[config.mk]
export PLATFORM = asap7
export DESIGN_NAME = mp_node_gen2
export DESIGN_NICKNAME = d
export VERILOG_FILES = /design/src/rtl/mp_node_gen2.sv
export SDC_FILE = /design/constraint.sdc
export NUM_CORES = 1
export LEC_CHECK = 0
export BUFFER_PORTS_ARGS = -buffer_cell BUFx2_ASAP7_75t_R
export CORE_MARGIN = 1
export CORE_UTILIZATION = 36
export CORNER = BC
export CTS_CLUSTER_DIAMETER = 40
export DETAILED_ROUTE_END_ITERATION = 7
export REMOVE_ABC_BUFFERS = 1
export SETUP_SLACK_MARGIN = 30.0
export SYNTH_ARGS = -nofsm -noshare
export SYNTH_HDL_FRONTEND = slang
export SYNTH_SLANG_ARGS = --single-unit
[constraint.sdc]
# times in ps, capacitances in fF
create_clock -name clk -period 520 [get_ports clk]
set_clock_uncertainty 15 [all_clocks]
set_input_delay 52 -clock clk [delete_from_list [all_inputs] [get_ports clk]]
set_output_delay 52 -clock clk [all_outputs]
set_load 10 [all_outputs]
[src/rtl/mp_node_gen2.sv]
// Multipoint ring/bus interposer node: per-channel injection FIFOs, registered fabric
// drivers, per-channel send/receive/bypass control and one shared ejection FIFO.
module mp_node_gen2 #(
    parameter int NODE_NUMBER = 0,
    parameter int NUM_CH      = 2,
    parameter int MSG_W       = 22,
    parameter int DEST_W      = 4,
    parameter int TXQ_DEPTH   = 4,
    parameter int RXQ_DEPTH   = 4,
    localparam int PAY_W      = MSG_W - 1 - 2 * DEST_W,
    localparam int CH_W       = (NUM_CH > 1) ? $clog2(NUM_CH) : 1
) (
    input  logic                       clk,
    input  logic                       reset,
    input  logic [3*NUM_CH-1:0]        ctrl_in,
    input  logic [MSG_W*NUM_CH-1:0]    msg_in,
    output logic [MSG_W*NUM_CH-1:0]    msg_out,
    output logic [NUM_CH-1:0]          req_valid,
    output logic [DEST_W*NUM_CH-1:0]   req_dest,
    input  logic                       tx_valid,
    output logic                       tx_ready,
    input  logic [CH_W-1:0]            tx_ch,
    input  logic [DEST_W-1:0]          tx_dest,
    input  logic [PAY_W-1:0]           tx_payload,
    output logic                       rx_valid,
    input  logic                       rx_ready,
    output logic [MSG_W-1:0]           rx_data,
    output logic                       rx_full,
    output logic [2:0]                 err_flags
);

    localparam int ENT_W = DEST_W + PAY_W;
    localparam int TAW   = $clog2(TXQ_DEPTH);
    localparam int RAW   = $clog2(RXQ_DEPTH);
    localparam int SW    = $clog2(RXQ_DEPTH + NUM_CH + 1) + 1;
    localparam logic [DEST_W-1:0] NODE_ID = DEST_W'(NODE_NUMBER);

    logic [NUM_CH-1:0] tx_full;
    logic [NUM_CH-1:0] rx_cand;
    logic [NUM_CH-1:0] rx_misroute;
    logic [NUM_CH-1:0] ctrl_conflict;
    logic [NUM_CH-1:0] rx_accept;
    logic [RAW-1:0]    rx_widx [NUM_CH];

    // Host push port: a channel index outside the fabric never reports ready.
    always_comb begin
        tx_ready = 1'b0;
        for (int c = 0; c < NUM_CH; c++) begin
            if (tx_ch == CH_W'(c)) begin
                tx_ready = !tx_full[c];
            end
        end
    end

    genvar gi;
    generate
        for (gi = 0; gi < NUM_CH; gi++) begin : g_ch
            logic [ENT_W-1:0]  txq_mem [TXQ_DEPTH];
            logic [TAW:0]      tx_wr_reg;
            logic [TAW:0]      tx_rd_reg;
            logic [MSG_W-1:0]  msg_reg;
            logic [2:0]        ctrl;
            logic [MSG_W-1:0]  msg_rcv;
            logic [DEST_W-1:0] rcv_dest;
            logic [ENT_W-1:0]  head;
            logic              empty;
            logic              full;
            logic              push;
            logic              do_send;
            logic              do_recv;
            logic              do_byp;

            assign ctrl     = ctrl_in[3*gi +: 3];
            assign msg_rcv  = msg_in[MSG_W*gi +: MSG_W];
            assign rcv_dest = msg_rcv[MSG_W-2 -: DEST_W];
            assign empty    = (tx_wr_reg == tx_rd_reg);
            assign full     = (tx_wr_reg[TAW] != tx_rd_reg[TAW]) &&
                              (tx_wr_reg[TAW-1:0] == tx_rd_reg[TAW-1:0]);
            assign head     = txq_mem[tx_rd_reg[TAW-1:0]];
            assign push     = tx_valid && !full && (tx_ch == CH_W'(gi));

            // Send outranks receive, which outranks bypass.
            assign do_send  = ctrl[2];
            assign do_recv  = ctrl[1] && !ctrl[2];
            assign do_byp   = ctrl[0] && !ctrl[1] && !ctrl[2];

            assign ctrl_conflict[gi] = (ctrl[2] && ctrl[1]) || (ctrl[2] && ctrl[0]) ||
                                       (ctrl[1] && ctrl[0]);
            assign rx_cand[gi]       = do_recv && msg_rcv[MSG_W-1] && (rcv_dest == NODE_ID);
            assign rx_misroute[gi]   = do_recv && msg_rcv[MSG_W-1] && (rcv_dest != NODE_ID);

            assign tx_full[gi]                     = full;
            assign req_valid[gi]                   = !empty;
            assign req_dest[DEST_W*gi +: DEST_W]   = head[ENT_W-1 -: DEST_W];
            assign msg_out[MSG_W*gi +: MSG_W]      = msg_reg;

            always_ff @(posedge clk) begin
                if (push) begin
                    txq_mem[tx_wr_reg[TAW-1:0]] <= {tx_dest, tx_payload};
                end
            end

            always_ff @(posedge clk) begin
                if (reset) begin
                    tx_wr_reg <= '0;
                    tx_rd_reg <= '0;
                    msg_reg   <= '0;
                end else begin
                    if (push) begin
                        tx_wr_reg <= tx_wr_reg + 1'b1;
                    end
                    if (do_send && !empty) begin
                        tx_rd_reg <= tx_rd_reg + 1'b1;
                        msg_reg   <= {1'b1, head[ENT_W-1 -: DEST_W], NODE_ID, head[PAY_W-1:0]};
                    end else if (do_byp) begin
                        msg_reg   <= msg_rcv;
                    end else begin
                        msg_reg   <= '0;
                    end
                end
            end
        end
    endgenerate

    logic [MSG_W-1:0] rxq_mem [RXQ_DEPTH];
    logic [RAW:0]     rx_wr_reg;
    logic [RAW:0]     rx_rd_reg;
    logic [RAW:0]     rx_count;
    logic [2:0]       err_flags_reg;
    logic             rx_pop;
    logic             rx_overflow;
    logic [SW-1:0]    rx_free;
    logic [SW-1:0]    rx_n;

    assign rx_count  = rx_wr_reg - rx_rd_reg;
    assign rx_valid  = (rx_count != '0);
    assign rx_full   = (rx_count == (RAW+1)'(RXQ_DEPTH));
    assign rx_data   = rxq_mem[rx_rd_reg[RAW-1:0]];
    assign rx_pop    = rx_ready && rx_valid;
    assign err_flags = err_flags_reg;

    // Same-cycle pop frees a slot; receiving channels claim slots lowest index first.
    always_comb begin
        rx_free     = SW'(RXQ_DEPTH) - SW'(rx_count) + SW'(rx_pop);
        rx_n        = '0;
        rx_overflow = 1'b0;
        for (int c = 0; c < NUM_CH; c++) begin
            rx_accept[c] = 1'b0;
            rx_widx[c]   = '0;
            if (rx_cand[c]) begin
                if (rx_n < rx_free) begin
                    rx_accept[c] = 1'b1;
                    rx_widx[c]   = rx_wr_reg[RAW-1:0] + RAW'(rx_n);
                    rx_n         = rx_n + SW'(1);
                end else begin
                    rx_overflow  = 1'b1;
                end
            end
        end
    end

    always_ff @(posedge clk) begin
        for (int c = 0; c < NUM_CH; c++) begin
            if (rx_accept[c]) begin
                rxq_mem[rx_widx[c]] <= msg_in[MSG_W*c +: MSG_W];
            end
        end
    end

    always_ff @(posedge clk) begin
        if (reset) begin
            rx_wr_reg     <= '0;
            rx_rd_reg     <= '0;
            err_flags_reg <= '0;
        end else begin
            rx_wr_reg     <= rx_wr_reg + (RAW+1)'(rx_n);
            rx_rd_reg     <= rx_rd_reg + (RAW+1)'(rx_pop);
            err_flags_reg <= err_flags_reg | {(|ctrl_conflict), (|rx_misroute), rx_overflow};
        end
    end

endmodule

[asap7_excerpts/config.mk]
# Excerpt of asap7/config.mk
# The design's config.mk overrides what is set with ?=.
export DONT_USE_CELLS          = *x1p*_ASAP7* *xp*_ASAP7*
export DONT_USE_CELLS          += SDF* ICG*
export MIN_ROUTING_LAYER       ?= M2
export MIN_CLK_ROUTING_LAYER   ?= M4
export MAX_ROUTING_LAYER       ?= M7
[asap7_excerpts/tech.lef]
# Excerpt of asap7/lef/asap7_tech_1x_201209.lef
LAYER M1
  TYPE ROUTING ;
  DIRECTION VERTICAL ;
  PITCH 0.036 ;
  WIDTH 0.018 ;
END M1
LAYER M2
  TYPE ROUTING ;
  DIRECTION HORIZONTAL ;
  WIDTH 0.018 ;
  PITCH 0.045 0.036 ;
END M2
LAYER M3
  TYPE ROUTING ;
  DIRECTION VERTICAL ;
  PITCH 0.036 ;
  WIDTH 0.018 ;
END M3
LAYER M4
  TYPE ROUTING ;
  DIRECTION HORIZONTAL ;
  PITCH 0.048 ;
  WIDTH 0.024 ;
END M4
LAYER M5
  TYPE ROUTING ;
  DIRECTION VERTICAL ;
  PITCH 0.048 ;
  WIDTH 0.024 ;
END M5
LAYER M6
  TYPE ROUTING ;
  DIRECTION HORIZONTAL ;
  PITCH 0.064 ;
  WIDTH 0.032 ;
END M6
LAYER M7
  TYPE ROUTING ;
  DIRECTION VERTICAL ;
  PITCH 0.064 ;
  WIDTH 0.032 ;
  TYPE ROUTING ;
  DIRECTION VERTICAL ;
END M7
# Excerpt of asap7/lef/asap7sc7p5t_28_R_1x_220121a.lef
SITE asap7sc7p5t
  CLASS CORE ;
  SIZE 0.054 BY 0.270 ;
END asap7sc7p5t
[asap7_excerpts/setRC.tcl]
# Excerpt of asap7/setRC.tcl
# Resistance in kohm and capacitance in fF, per um of wire. Final timing uses extracted values instead.
set_layer_rc -layer M2 -resistance 4.62311E-02 -capacitance 1.84542E-01
set_layer_rc -layer M3 -resistance 3.63251E-02 -capacitance 1.53955E-01
set_layer_rc -layer M4 -resistance 2.03083E-02 -capacitance 1.89434E-01
set_layer_rc -layer M5 -resistance 1.93005E-02 -capacitance 1.71593E-01
set_layer_rc -layer M6 -resistance 1.18619E-02 -capacitance 1.76146E-01
set_layer_rc -layer M7 -resistance 1.25311E-02 -capacitance 1.47030E-01
set_wire_rc -signal -resistance 3.23151E-02 -capacitance 1.73323E-01
set_wire_rc -clock -resistance 5.13971E-02 -capacitance 1.44549E-01
[asap7_excerpts/cells.lib]
/* An excerpt, not the whole library; the values are those that the flow read. It holds, for a
   selection of cell families, the type with the most total area after synthesis (run 1). It also
   covers part of the worst setup path after synthesis (run 1). Delay tables are given for some arcs
   of that path. Of an arc's conditions, only those that set its delay on the path are kept. Further
   tables are examples, with their first few index points only. Units and nominal conditions, the
   same in each file, are given once. Everything else is left out. */
/* asap7/lib/NLDM/asap7sc7p5t_AO_RVT_FF_nldm_211120.lib.gz */
library (asap7sc7p5t_AO_RVT_FF_nldm_211120) {
  delay_model : table_lookup;
  capacitive_load_unit (1,ff);
  leakage_power_unit : "1pW";
  time_unit : "1ps";
  voltage_unit : "1V";
  nom_temperature : 0;
  nom_voltage : 0.77;
  operating_conditions (PVT_0P77V_0C) {
    process : 1;
    temperature : 0;
    voltage : 0.77;
  }
  lu_table_template (delay_template_7x7_x1) {
    variable_1 : input_net_transition;
    variable_2 : total_output_net_capacitance;
  }
  cell (AO21x1_ASAP7_75t_R) {
    area : 0.08748;
    leakage_power () {
      value : 82.0151;
    }
    pin (Y) {
      direction : output;
      function : "(A1 * A2) + (B)";
      max_capacitance : 46.08;
    }
    pin (A1) {
      direction : input;
      capacitance : 0.620008;
    }
    pin (A2) {
      direction : input;
      capacitance : 0.634173;
    }
    pin (B) {
      direction : input;
      capacitance : 0.634463;
    }
  }
  cell (AOI22x1_ASAP7_75t_R) {
    area : 0.1458;
    pin (Y) {
      direction : output;
      function : "(!A1 * !B1) + (!A1 * !B2) + (!A2 * !B1) + (!A2 * !B2)";
      max_capacitance : 46.08;
      timing () {
        related_pin : "A2";
        timing_sense : negative_unate;
        timing_type : combinational;
        when : "(A1 * !B1 * B2)";
        cell_rise (delay_template_7x7_x1) {
          index_1 ("5, 10, 20, 40, 80, 160, 320");
          index_2 ("0.72, 1.44, 2.88, 5.76, 11.52, 23.04, 46.08");
          values ( \
            "8.3588, 10.314, 14.0665, 21.452, 36.1019, 65.2797, 123.576", \
            "9.84388, 11.6912, 15.4806, 22.9356, 37.6025, 66.7797, 125.049", \
            "12.3143, 14.6556, 18.6225, 25.9836, 40.6921, 69.8301, 128.122", \
            "15.7947, 18.8215, 23.9511, 32.3951, 47.1632, 76.4916, 134.293", \
            "20.6173, 24.5355, 31.0915, 42.2538, 59.7625, 89.0254, 146.912", \
            "27.6393, 32.6268, 41.1018, 55.6657, 78.5849, 114.418, 173.787", \
            "38.2919, 44.5603, 55.6535, 73.7382, 104.24, 150.652, 223.837" \
          );
        }
      }
    }
    pin (A1) {
      direction : input;
      capacitance : 1.19891;
    }
    pin (A2) {
      direction : input;
      capacitance : 1.33496;
    }
    pin (B1) {
      direction : input;
      capacitance : 1.10319;
    }
    pin (B2) {
      direction : input;
      capacitance : 1.24856;
    }
  }
}
/* asap7/lib/NLDM/asap7sc7p5t_INVBUF_RVT_FF_nldm_220122.lib.gz */
library (asap7sc7p5t_INVBUF_RVT_FF_nldm_211120) {
  lu_table_template (delay_template_7x7_x1) {
    variable_1 : input_net_transition;
    variable_2 : total_output_net_capacitance;
  }
  cell (BUFx2_ASAP7_75t_R) {
    area : 0.0729;
    pin (Y) {
      direction : output;
      function : "A";
      max_capacitance : 92.16;
      timing () {
        related_pin : "A";
        timing_sense : positive_unate;
        timing_type : combinational;
        cell_rise (delay_template_7x7_x1) {
          index_1 ("5, 10, 20, 40, 80, 160, 320");
          index_2 ("1.44, 2.88, 5.76, 11.52, 23.04, 46.08, 92.16");
          values ( \
            "12.833, 15.1458, 19.2469, 27.0069, 42.2618, 72.6543, 133.354", \
            "14.375, 16.6819, 20.7855, 28.5441, 43.7948, 74.1835, 134.892", \
            "17.1077, 19.4002, 23.4934, 31.2509, 46.5124, 76.8973, 137.61", \
            "20.8177, 23.184, 27.2907, 35.1222, 50.3904, 80.7705, 141.482", \
            "25.6039, 28.1015, 32.3042, 40.0777, 55.4388, 85.8452, 146.558", \
            "31.6728, 34.398, 38.8072, 46.5747, 61.8341, 92.0182, 152.527", \
            "38.4882, 41.6179, 46.4592, 54.3858, 69.8277, 100.137, 160.306" \
          );
        }
      }
    }
    pin (A) {
      direction : input;
      capacitance : 0.577042;
    }
  }
}
/* asap7/lib/NLDM/asap7sc7p5t_OA_RVT_FF_nldm_211120.lib.gz */
library (asap7sc7p5t_OA_RVT_FF_nldm_211120) {
  lu_table_template (delay_template_7x7_x1) {
    variable_1 : input_net_transition;
    variable_2 : total_output_net_capacitance;
  }
  cell (OA211x2_ASAP7_75t_R) {
    area : 0.11664;
    pin (Y) {
      direction : output;
      function : "(A1 * B * C) + (A2 * B * C)";
      max_capacitance : 92.16;
      timing () {
        related_pin : "C";
        timing_sense : positive_unate;
        timing_type : combinational;
        when : "(A1 * A2 * B)";
        cell_fall (delay_template_7x7_x1) {
          index_1 ("5, 10, 20, 40, 80, 160, 320");
          index_2 ("1.44, 2.88, 5.76, 11.52, 23.04, 46.08, 92.16");
          values ( \
            "27.1437, 30.0481, 34.6625, 42.3958, 56.3538, 83.3534, 137.074", \
            "28.6706, 31.5883, 36.2155, 43.9349, 57.895, 84.929, 138.605", \
            "31.9513, 34.8739, 39.486, 47.2416, 61.2327, 88.2592, 141.959", \
            "39.046, 41.9706, 46.5695, 54.2892, 68.2576, 95.2904, 148.977", \
            "51.105, 54.2167, 59.0118, 66.8086, 80.8461, 107.709, 161.442", \
            "68.6112, 72.0345, 77.2663, 85.5249, 99.8177, 126.838, 180.398", \
            "94.7547, 98.6063, 104.514, 113.382, 128.08, 155.176, 208.584" \
          );
        }
      }
    }
    pin (A1) {
      direction : input;
      capacitance : 0.541166;
    }
    pin (A2) {
      direction : input;
      capacitance : 0.570419;
    }
    pin (B) {
      direction : input;
      capacitance : 0.437017;
    }
    pin (C) {
      direction : input;
      capacitance : 0.447261;
    }
  }
  cell (OA21x2_ASAP7_75t_R) {
    area : 0.10206;
    leakage_power () {
      value : 118.393;
    }
    pin (Y) {
      direction : output;
      function : "(A1 * B) + (A2 * B)";
      max_capacitance : 92.16;
    }
    pin (A1) {
      direction : input;
      capacitance : 0.618357;
    }
    pin (A2) {
      direction : input;
      capacitance : 0.64849;
    }
    pin (B) {
      direction : input;
      capacitance : 0.636321;
    }
  }
}
/* asap7/lib/NLDM/asap7sc7p5t_SIMPLE_RVT_FF_nldm_211120.lib.gz */
library (asap7sc7p5t_SIMPLE_RVT_FF_nldm_250407) {
  cell (NAND2x1_ASAP7_75t_R) {
    area : 0.08748;
    cell_leakage_power : 73.0228;
    leakage_power () {
      value : 73.0228;
    }
    pin (Y) {
      direction : output;
      function : "(!A) + (!B)";
      max_capacitance : 46.08;
    }
    pin (A) {
      direction : input;
      capacitance : 1.07898;
    }
    pin (B) {
      direction : input;
      capacitance : 1.08055;
    }
  }
}
/* asap7/lib/NLDM/asap7sc7p5t_SEQ_RVT_FF_nldm_220123.lib */
library (asap7sc7p5t_SEQ_RVT_FF_nldm_220123) {
  power_lut_template (passive_power_template_7x1) {
    variable_1 : input_transition_time;
  }
  cell (DFFHQNx1_ASAP7_75t_R) {
    area : 0.2916;
    leakage_power () {
      value : 150.698;
    }
    pin (QN) {
      direction : output;
      function : "IQN";
      max_capacitance : 46.08;
    }
    pin (CLK) {
      direction : input;
      capacitance : 0.52201;
      internal_power () {
        when : "(!D * !QN)";
        fall_power (passive_power_template_7x1) {
          index_1 ("5, 10, 20");
          values ( \
            "0.729938, 0.724046, 0.718802" \
          );
        }
      }
    }
    pin (D) {
      direction : input;
      capacitance : 0.62135;
    }
    ff (IQN,IQNN) {
      clocked_on : "CLK";
      next_state : "!D";
    }
  }
}
* Use of the excerpt's cells after synthesis (run 1)
** Instances and area
- DFFHQNx1 :: number 293, area of all instances 85.439 sq um
- AO21x1 :: number 258, area of all instances 22.570 sq um
- OA21x2 :: number 189, area of all instances 19.289 sq um
- NAND2x1 :: number 168, area of all instances 14.697 sq um
- OA211x2 :: number 70, area of all instances 8.165 sq um
- BUFx2 :: number 106, area of all instances 7.727 sq um
- AOI22x1 :: number 34, area of all instances 4.957 sq um
- types not in the excerpt (29) :: number 529, area of all instances 42.953 sq um
- total :: number 1647, area of all instances 205.797 sq um

* Cell delays on the worst setup path before layout (run 1)
OpenSTA, ideal clock, no wires.
** Launch
- Path kind :: register to register
- Launch clock arrival :: 0.0 ps
** Arc by arc
- DFFHQNx1 :: arc CLK to QN, transitions rise to rise, input transition 0.0 ps, fanout 6, load capacitance 4.71 fF, arc delay 46.8 ps, arrival at the output 46.8 ps
- INVx1 :: arc A to Y, transitions rise to fall, input transition 36.1 ps, fanout 8, load capacitance 4.22 fF, arc delay 21.7 ps, arrival at the output 68.5 ps
- BUFx2 :: arc A to Y, transitions fall to fall, input transition 27.9 ps, fanout 10, load capacitance 5.31 fF, arc delay 25.5 ps, arrival at the output 94.0 ps
- AND2x2 :: arc A to Y, transitions fall to fall, input transition 16.7 ps, fanout 1, load capacitance 1.65 fF, arc delay 19.0 ps, arrival at the output 113.1 ps
- FAx1 :: arc CI to SN, transitions fall to rise, input transition 7.9 ps, fanout 5, load capacitance 4.17 fF, arc delay 68.0 ps, arrival at the output 181.0 ps
- INVx1 :: arc A to Y, transitions rise to fall, input transition 83.0 ps, fanout 2, load capacitance 1.00 fF, arc delay 13.6 ps, arrival at the output 194.6 ps
- OA211x2 :: arc C to Y, transitions fall to fall, input transition 19.2 ps, fanout 5, load capacitance 3.43 fF, arc delay 35.5 ps, arrival at the output 230.1 ps
- OR2x2 :: arc A to Y, transitions fall to fall, input transition 16.2 ps, fanout 3, load capacitance 1.76 fF, arc delay 19.7 ps, arrival at the output 249.9 ps
- AO21x1 :: arc A1 to Y, transitions fall to fall, input transition 8.9 ps, fanout 1, load capacitance 1.65 fF, arc delay 18.2 ps, arrival at the output 268.0 ps
- FAx1 :: arc CI to CON, transitions fall to rise, input transition 11.8 ps, fanout 4, load capacitance 3.34 fF, arc delay 29.4 ps, arrival at the output 297.4 ps
- AND2x2 :: arc B to Y, transitions rise to rise, input transition 54.2 ps, fanout 2, load capacitance 1.15 fF, arc delay 23.3 ps, arrival at the output 320.7 ps
- BUFx2 :: arc A to Y, transitions rise to rise, input transition 8.9 ps, fanout 10, load capacitance 8.78 fF, arc delay 24.5 ps, arrival at the output 345.2 ps
- BUFx2 :: arc A to Y, transitions rise to rise, input transition 28.8 ps, fanout 10, load capacitance 10.79 fF, arc delay 32.0 ps, arrival at the output 377.2 ps
- NAND2x1 :: arc B to Y, transitions rise to fall, input transition 35.0 ps, fanout 1, load capacitance 0.63 fF, arc delay 8.3 ps, arrival at the output 385.5 ps
- OA21x2 :: arc B to Y, transitions fall to fall, input transition 11.2 ps, fanout 1, load capacitance 1.33 fF, arc delay 14.3 ps, arrival at the output 399.8 ps
- AOI22x1 :: arc A2 to Y, transitions fall to rise, input transition 8.1 ps, fanout 1, load capacitance 0.62 fF, arc delay 9.0 ps, arrival at the output 408.8 ps
** At the end point
- Data arrival time :: 408.8 ps
- Data required time :: 491.7 ps
- Slack :: 82.9 ps

==> results of run 1 <==
==> Yosys cell counts (2+ instances only) <==
master / instances
AND2x2: 34
AND3x1: 37
AND4x1: 5
AO21x1: 258
AO22x1: 21
AOI21x1: 2
AOI22x1: 34
BUFx2: 106
BUFx3: 6
BUFx6f: 5
DFFHQNx1: 293
FAx1: 2
INVx1: 203
MAJx2: 2
NAND2x1: 168
NAND2x2: 2
NAND3x1: 2
NOR2x1: 119
NOR3x1: 2
OA211x2: 70
OA21x2: 189
OA22x2: 2
OA33x2: 2
OAI21x1: 19
OAI22x1: 9
OR2x2: 6
OR3x1: 16
OR4x1: 4
XNOR2x1: 2
XNOR2x2: 11
XOR2x2: 11
==> kinds of logic after synthesis <==
logic type                 Yosys count  synth area share
DFF                                293             0.415
xor gates and xnor gates            24            0.0188
and+or+nand+nor                    396             0.171
AOI/OAI and AO/OA                  609             0.304
adders and majority gates            4           0.00326
buffers and inverters              321            0.0872
==> power by group through the flow <==
stage          Clock [mW]  Combinational (mW)  Sequential, mW
5_1_grt             0.658               0.831            1.17
2_1_floorplan           0               0.640            1.19
3_5_place_dp            0               0.784            1.19
6_report            0.628               0.799            1.16
4_1_cts             0.634               0.801            1.16
3_3_place_gp            0               0.781            1.19
==> worst register-to-register path: cells and delay by family (launching register included) <==
family	cells	stage delay (ps)
buffers and inverters	2	60
AND/OR/NAND/NOR	4	135
flip-flops	1	63
AO/OA/AOI/OAI	4	84
adder cells (fa/ha/maj)	2	106
==> worst max path at each step <==
stage                       from              to  slack, ps
detailed placement  rx_wr_reg[0]    rx_wr_reg[2]         55
finish              rx_wr_reg[0]  rxq_mem[3][13]         43
global placement    rx_wr_reg[0]    rx_wr_reg[2]         62
CTS                 rx_wr_reg[0]  rxq_mem[3][11]         55
floorplan           rx_rd_reg[1]  rxq_mem[3][21]       -203
global route        rx_wr_reg[0]  rxq_mem[3][15]         31
==> layout make-up <==
| cell class | instances | share of cell area |
|---|---|---|
| clock buffers | 25 | 0.0262 |
| clock inverters | 3 | 0.00257 |
| inverters | 204 | 0.0395 |
| multi-input cells | 1033 | 0.451 |
| flip-flops and latches | 293 | 0.376 |
| well taps | 176 | 0.0226 |
| repair buffers | 253 | 0.0825 |
==> metal layers <==
layer  wire (um)  vias to the layer above  GRT usage
M7             0                        -          0
M6             0                        0          0
M5           140                        0     0.0183
M4           393                      146     0.0180
M3          2290                      733      0.171
M2          1910                     7876      0.197
M1             -                     5765          -
==> timing repair <==
item                                    CTS  global route
resized for setup                         0             0
endpoints found under the setup margin    0             0
hold endpoints to repair                215             2
hold buffers                             85             2
==> impl_metrics.py, run 1 <==
metrics = {
    "status": {
        "outcome": "finished, final reports clean",
    },
    "grt": {
        "grt_pass1_wl_mm": 7.24,
        "grt_use_total": 0.0835,
        "grt_max_degree": 91,
        "grt_overflow": 0,
        "first_global_vias": 13300,
    },
    "final_layout": {
        "fin_cells": 1987,
        "n_fill_cell": 2791,
        "final_cell_mix": "290 x DFFHQNx1, 258 x AO21x1, 245 x BUFx2",
        "syn_to_final_growth_pct": 10.4,
        "drive_above_1_share": 0.340,
        "largest_reg_flops": 136,
        "final_common_cell": "DFFHQNx1",
        "finish.utilization": 0.401,
        "nNetsFinal": 1876,
        "postLayoutCellArea_um2": 227,
        "seq_area_um2": 85.5,
        "multiInputGateArea_um2": 102,
        "antenna_cells": 0,
    },
    "worst_setup_path": {
        "crit_buf_inv": 2,
        "rrSetupSlack_ps": 43,
        "path_cells": "AND2x2 > FAx1 > INVx1 > OA211x2 > OR2x2 > AO21x1 > FAx1 > AND2x2 > BUFx3 > NAND2x1 > OA21x2 > AOI22x1",
        "crit_slowest_cell": "FAx1",
        "r2r_start": "rx_wr_reg[0]",
        "arrival_ps": 513,
        "critical_path.startpoint_type": "register",
        "cpLargestDelayFamily": "simple AND/OR/NAND/NOR gates",
        "path_depth": 12,
        "critical_path.max_fanout": 40,
        "end_kind": "register",
        "cp.required_ps": 556,
        "reg2reg_depth": 12,
        "r2r_end": "rxq_mem[3][13]",
        "crit_type": "register to register",
        "crit_path_max_incr_delay_ps": 74,
    },
    "clock_tree": {
        "clock-root-buffer": "BUFx8",
        "clock-sinks": 293,
        "cts_tree": "built",
        "cts-buffers-inserted": 17,
        "postCtsSetupBuffers": 0,
        "clkLatencyLatePin_ps": 67,
        "htreeDepth": 1,
        "cts.reportedPaths.clkPinSlew_ps": 16,
        "clockBufferDepth": 3,
    },
    "flow_run": {
        "cap_violations": 0,
    },
    "sta": {
        "postLayoutSetupSlackWorst_ps": 42.8,
        "hold_violations": 0,
        "min_period_over_period": 0.918,
        "max_slew.worst_pin.slew_ps": 225,
        "setup_violations": 0,
        "holdWs_ps": 3.16,
        "slew_headroom": 0.297,
        "tns_ps": 0,
        "max_freq_ghz": 2.10,
        "rsz0062_at_grt": "no",
        "slew_viol_final": 0,
        "period_needed_ps": 477,
    },
    "placement": {
        "dpl_cell_area_um2": 214,
        "gp_congestion": 0.549,
        "hpwl_mm": 3.21,
        "port_buffers": 153,
        "pre_cts_ws_ps": 54.7,
        "dpl.cell_count": 1872,
    },
    "yosys": {
        "yosysTopAreaCell": "DFFHQNx1",
        "ys_warn_count": 1,
        "synth.top_cell.area_share": 0.415,
        "synthFlopType": "DFFHQNx1",
        "ys_types": 36,
        "synth-seq-area-share": 0.415,
        "ys_seq_elements": 293,
        "postSynthCellCount": 1647,
        "netlist_area_um2": 206,
        "syn_area_per_cell_um2": 0.125,
        "synthArstFlopShare": 0,
        "synth_area_leaders": "DFFHQNx1 42%, AO21x1 11%, OA21x2 9.4%",
    },
    "pwr": {
        "power.share.clock": 0.243,
        "p_seq_frac": 0.448,
        "p_int_mw": 1.76,
        "power_density_mw_per_mm2": 11400,
        "irDropWorstVdd_mv": 3.06,
        "p_total_mw": 2.59,
        "power_frac_comb": 0.309,
        "leakagePower_nw": 145,
        "p_switching_uw": 829,
        "switching_share": 0.321,
    },
    "worst_hold_path": {
        "min_from": "msg_in[9]",
        "min_path_cells": 3,
        "hp-class": "input port to register",
        "worstHoldEndpoint": "g_ch[0].msg_reg[9]",
    },
    "drt": {
        "drc": 0,
        "ant_nets": 0,
        "dr.first_iter.drc_count": 252,
        "via_per_inst": 7.31,
        "wirelength_mm": 4.74,
        "num_vias": 14500,
        "wire_per_inst_um": 2.38,
        "first_pass_iters": 4,
    },
    "floorplan": {
        "die_h_um": 25.9,
        "pin_count": 154,
        "rows": 88,
        "die_width_um": 25.9,
        "die_area_um2": 671,
        "coreArea_um2": 567,
        "initial_core_util": 0.363,
    },
}
(Power assumes the default switching activity.)
==> inputs of run 2 (changes only) <==
==> constraint.sdc (replaced) <==
# times in ps, capacitances in fF
create_clock -name clk -period 520 [get_ports clk]
set_clock_uncertainty 15 [all_clocks]
set_input_delay 26 -clock clk [delete_from_list [all_inputs] [get_ports clk]]
set_output_delay 26 -clock clk [all_outputs]
set_load 1 [all_outputs]
==> run 2 against run 1 <==
Net effect:
- final cell count rose by 9.0%
- total power shrank 1.9%
- sequential cell count unchanged
- register-to-register slack improved by 25 ps
- first-iteration DRC count increased by 19%
- combinational power decreased by 15%
- critical path depth is 1 higher
- final area increased by 6.1%
- via count increased by 6.4%
- utilization increased by 2.4 points
- critical path type unchanged
- critical endpoint is now rxq_mem[3][1]
- largest power group unchanged
==> impl_metrics.py, run 2 (synthesis gave the netlist of run 1 again) <==
metrics = {
    "final_layout": {
        "multiInputGateArea_um2": 102,
        "fin_cells": 2166,
        "drive_above_1_share": 0.399,
        "largest_reg_flops": 136,
        "final_cell_mix": "423 x BUFx2, 290 x DFFHQNx1, 258 x AO21x1",
        "seq_area_um2": 85.5,
        "final_common_cell": "BUFx2",
        "nNetsFinal": 2054,
        "antenna_cells": 0,
        "syn_to_final_growth_pct": 17.1,
        "n_fill_cell": 2816,
    },
    "sta": {
        "min_period_over_period": 0.869,
        "max_slew.worst_pin.slew_ps": 246,
        "max_freq_ghz": 2.21,
        "period_needed_ps": 452,
        "slew_viol_final": 0,
        "hold_violations": 0,
        "slew_headroom": 0.230,
        "setup_violations": 0,
        "tns_ps": 0,
        "rsz0062_at_grt": "no",
    },
    "status": {
        "outcome": "finished, final reports clean",
    },
    "placement": {
        "gp_congestion": 0.548,
        "hpwl_mm": 3.20,
        "port_buffers": 153,
        "dpl.cell_count": 1870,
    },
    "worst_setup_path": {
        "crit_type": "register to register",
        "end_kind": "register",
        "critical_path.max_fanout": 40,
        "cp.required_ps": 553,
        "rrSetupSlack_ps": 68,
        "arrival_ps": 485,
        "critical_path.startpoint_type": "register",
    },
    "drt": {
        "via_per_inst": 7.13,
        "drc": 0,
        "wl_m2_mm": 2.00,
        "num_vias": 15400,
        "dr.first_iter.drc_count": 299,
        "wirelength_mm": 4.96,
        "first_pass_iters": 4,
        "wl_m3_mm": 2.40,
        "ant_nets": 0,
        "m4_length_um": 415,
        "wire_per_inst_um": 2.29,
    },
    "worst_hold_path": {
        "hp-class": "input port to register",
    },
    "grt": {
        "grt_use_total": 0.0864,
        "grt_max_degree": 91,
        "first_global_vias": 14000,
        "grt_pass1_wl_mm": 7.48,
        "grt_overflow": 0,
    },
    "floorplan": {
        "die_area_um2": 671,
        "pin_count": 154,
        "die_width_um": 25.9,
        "rows": 88,
        "initial_core_util": 0.363,
        "die_h_um": 25.9,
        "coreArea_um2": 567,
    },
    "clock_tree": {
        "clock-root-buffer": "BUFx8",
        "cts.reportedPaths.clkPinSlew_ps": 20,
        "clockBufferDepth": 3,
        "clkLatencyLatePin_ps": 66,
        "cts-buffers-inserted": 17,
        "clock-sinks": 293,
        "cts_tree": "built",
        "htreeDepth": 1,
    },
    "pwr": {
        "leakagePower_nw": 155,
        "p_seq_frac": 0.458,
        "power_frac_comb": 0.268,
        "power.share.clock": 0.274,
        "irDropWorstVdd_mv": 3.41,
        "switching_share": 0.266,
        "power_density_mw_per_mm2": 10500,
        "p_int_mw": 1.86,
        "p_switching_uw": 675,
        "p_total_mw": 2.54,
    },
    "flow_run": {
        "cap_violations": 0,
    },
}
==> run 2: cell type report <==
cell class / count / area share
Tap cell: 176 / 0.0213
Timing Repair Buffer: 431 / 0.132
Multi-Input combinational cell: 1033 / 0.425
Inverter: 204 / 0.0372
Sequential cell: 293 / 0.355
Clock buffer: 29 / 0.0303
==> run 2: metrics by stage <==
| step | worst slack (ps) | hold WS, ps | instance area [um2] | util |
|---|---|---|---|---|
| finish | 68.1 | 1.07 | 241 | 0.425 |
| global route | 56.3 | 0.710 | 241 | 0.425 |
| CTS | 55.0 | 0.0887 | 241 | 0.424 |
| detailed placement | 53.7 | 20.6 | 214 | 0.378 |
| global placement | 63.6 | 20.2 | 214 | 0.378 |
| floorplan | -203 | 5.73 | 197 | - |
==> run 2: metal layers <==
| metal | up-vias | part of all wire | track usage |
|---|---|---|---|
| M4 | 158 | 0.084 | 0.0150 |
| M5 | 0 | 0.028 | 0.0184 |
| M2 | 8356 | 0.40 | 0.205 |
| M1 | 6122 | - | - |
| M6 | 0 | 0 | 0 |
| M7 | - | 0 | 0 |
| M3 | 811 | 0.48 | 0.180 |
==> run 2: timing repair <==
action,in CTS,in global routing
resized for setup,0,0
hold buffers,260,5
endpoints found under the hold margin,277,6
setup buffers,0,2
endpoints found under the setup margin,0,6
==> run 2: power groups by stage <==
| stage | Sequential [mW] | Combinational, mW | Clock (mW) |
|---|---|---|---|
| detailed placement | 1.19 | 0.616 | 0 |
| CTS | 1.16 | 0.676 | 0.701 |
| finish | 1.16 | 0.681 | 0.694 |
| global placement | 1.19 | 0.612 | 0 |
| floorplan | 1.19 | 0.476 | 0 |
| global route | 1.17 | 0.712 | 0.726 |
==> run 2: worst paths after layout <==
check,startpoint,end,cells after the start
hold / removal,tx_payload[12],g_ch[1].txq_mem[1][12],5
setup reg to reg,rx_wr_reg[0],rxq_mem[3][1],13
setup / recovery,rx_wr_reg[0],rxq_mem[3][1],13
hold reg to reg,rxq_mem[2][21],rxq_mem[2][21],1
==> run 2: worst max-delay path, stage by stage, from the launching register on <==
cell	delay, ps
DFFHQNx1	62
AND2x2	27
FAx1	18
XNOR2x2	31
XOR2x2	21
OA211x2	32
OR2x2	21
AO21x1	19
FAx1	31
AND2x2	49
BUFx3	45
NAND2x1	11
OA21x2	17
AOI22x1	11
==> inputs of run 3 (changes only) <==
BUFFER_PORTS_ARGS = default   (was -buffer_cell BUFx2_ASAP7_75t_R)
DONT_BUFFER_PORTS = 1   (was default)
==> run 3 against run 2 <==
Net effect:
- final cell count rose by 0.32%
- sequential cell count is the same
- via count is 0.90% higher
- count of clock-buffer cells in the layout decreased by 5
- largest power group unchanged
- highest routed layer unchanged
==> impl_metrics.py, run 3 (synthesis gave the netlist of run 1 again) <==
metrics = {
    "floorplan": {
        "die_h_um": 25.9,
        "die_width_um": 25.9,
        "coreArea_um2": 567,
        "rows": 88,
        "initial_core_util": 0.363,
        "pin_count": 154,
        "die_area_um2": 671,
    },
    "grt": {
        "first_global_vias": 14100,
        "grt_use_total": 0.0880,
        "grt_pass1_wl_mm": 7.56,
        "grt_overflow": 0,
        "grt_max_degree": 91,
    },
    "clock_tree": {
        "cts_tree": "built",
        "clockBufferDepth": 3,
        "cts.reportedPaths.clkPinSlew_ps": 16,
        "clkLatencyLatePin_ps": 67,
        "clock-sinks": 293,
        "postCtsSetupBuffers": 0,
        "htreeDepth": 1,
        "clock-root-buffer": "BUFx8",
        "cts-buffers-inserted": 17,
    },
    "final_layout": {
        "drive_above_1_share": 0.402,
        "final_common_cell": "BUFx2",
        "fin_cells": 2173,
        "syn_to_final_growth_pct": 17.0,
        "final_cell_mix": "428 x BUFx2, 290 x DFFHQNx1, 258 x AO21x1",
        "antenna_cells": 0,
        "largest_reg_flops": 136,
        "nNetsFinal": 2061,
    },
    "worst_setup_path": {
        "arrival_ps": 506,
        "crit_type": "register to register",
        "reg2reg_depth": 12,
        "end_kind": "register",
        "rrSetupSlack_ps": 51,
        "r2r_start": "rx_wr_reg[0]",
        "critical_path.startpoint_type": "register",
        "r2r_end": "rxq_mem[3][5]",
        "critical_path.max_fanout": 46,
        "cp.required_ps": 557,
    },
    "worst_hold_path": {
        "min_path_cells": 5,
        "worstHoldEndpoint": "g_ch[1].txq_mem[3][0]",
        "min_from": "tx_payload[0]",
        "hp-class": "input port to register",
    },
    "sta": {
        "slew_headroom": 0.258,
        "hold_violations": 0,
        "postLayoutSetupSlackWorst_ps": 50.9,
        "rsz0062_at_grt": "no",
        "holdWs_ps": 0.859,
        "max_freq_ghz": 2.13,
        "setup_violations": 0,
        "min_period_over_period": 0.902,
        "slew_viol_final": 0,
        "period_needed_ps": 469,
        "max_slew.worst_pin.slew_ps": 238,
    },
    "pwr": {
        "leakagePower_nw": 156,
        "irDropWorstVdd_mv": 2.78,
        "power_density_mw_per_mm2": 10300,
        "p_total_mw": 2.47,
    },
    "drt": {
        "wire_per_inst_um": 2.35,
        "wl_m2_mm": 1.99,
        "wirelength_mm": 5.10,
        "first_pass_iters": 4,
        "num_vias": 15600,
        "wl_m3_mm": 2.53,
        "m4_length_um": 447,
        "dr.first_iter.drc_count": 256,
        "via_per_inst": 7.17,
        "ant_nets": 0,
        "drc": 0,
    },
    "flow_run": {
        "cap_violations": 0,
    },
    "placement": {
        "pre_cts_ws_ps": 61.6,
        "gp_congestion": 0.557,
        "hpwl_mm": 3.17,
        "port_buffers": 0,
        "dpl.cell_count": 1717,
    },
    "status": {
        "outcome": "finished, final reports clean",
    },
}
[run 3: cell types whose count changed in the layout (fill, tap and decap cells not counted)]
cell,delta
BUFx6f,-1
BUFx2,+5
INVx8,+1
BUFx12,-1
BUFx4f,+2
BUFx3,-1
INVx6,+1
BUFx24,-2
INVx3,+3
[run 3: how the worst max path moves through the flow]
stage | depth (start not counted) | to | startpoint
finish | 12 | rxq_mem[3][5] | rx_wr_reg[0]
global route | 12 | rxq_mem[3][5] | rx_wr_reg[0]
CTS | 12 | rxq_mem[3][4] | rx_wr_reg[0]
detailed placement | 11 | rx_wr_reg[2] | rx_wr_reg[0]
global placement | 11 | rx_wr_reg[2] | rx_wr_reg[0]
floorplan | 9 | rxq_mem[3][21] | rx_rd_reg[1]
[run 3: layout make-up]
type | count | area, um2
clock buffers | 24 | 6.14
multi-input cells | 1033 | 102
clock inverters | 5 | 0.481
inverters | 204 | 8.97
fillers | 2759 | 326
flip-flops and latches | 293 | 85.5
repair buffers | 438 | 32.2
well taps | 176 | 5.13
[run 3: critical path, stage by stage, from the launching register on]
cell and delay [ps]:
DFFHQNx1 63, AND2x2 26, FAx1 75, INVx1 15, OA211x2 37, OR2x2 21
AO21x1 19, FAx1 31, AND2x2 42, BUFx3 48, NAND2x1 11, OA21x2 17
AOI22x1 10
[run 3: metal layers]
layer,part of all wire,track usage,up-vias
M4,0.088,0.0204,143
M1,-,-,6135
M5,0.026,0.0171,0
M3,0.50,0.188,808
M2,0.39,0.199,8500
M7,0,0,-
M6,0,0,0
[run 3: where the power goes]
group / switching [mW] / internal (mW)
clock network: 0.314 / 0.334
logic: 0.273 / 0.389
registers: 0.0960 / 1.07
total: 0.684 / 1.79
[run 3: through the flow]
stage | setup TNS, ps | cell area (um2) | utilization
floorplan | -10644 | 197 | -
global placement | 0 | 203 | 0.358
detailed placement | 0 | 203 | 0.358
CTS | 0 | 235 | 0.415
global route | 0 | 241 | 0.425
finish | 0 | 241 | 0.425
[run 3: repair_timing]
item                      4_1_cts  5_1_grt
gates resized for setup         0        0
hold endpoints to repair      282       67
hold buffers                  354       73
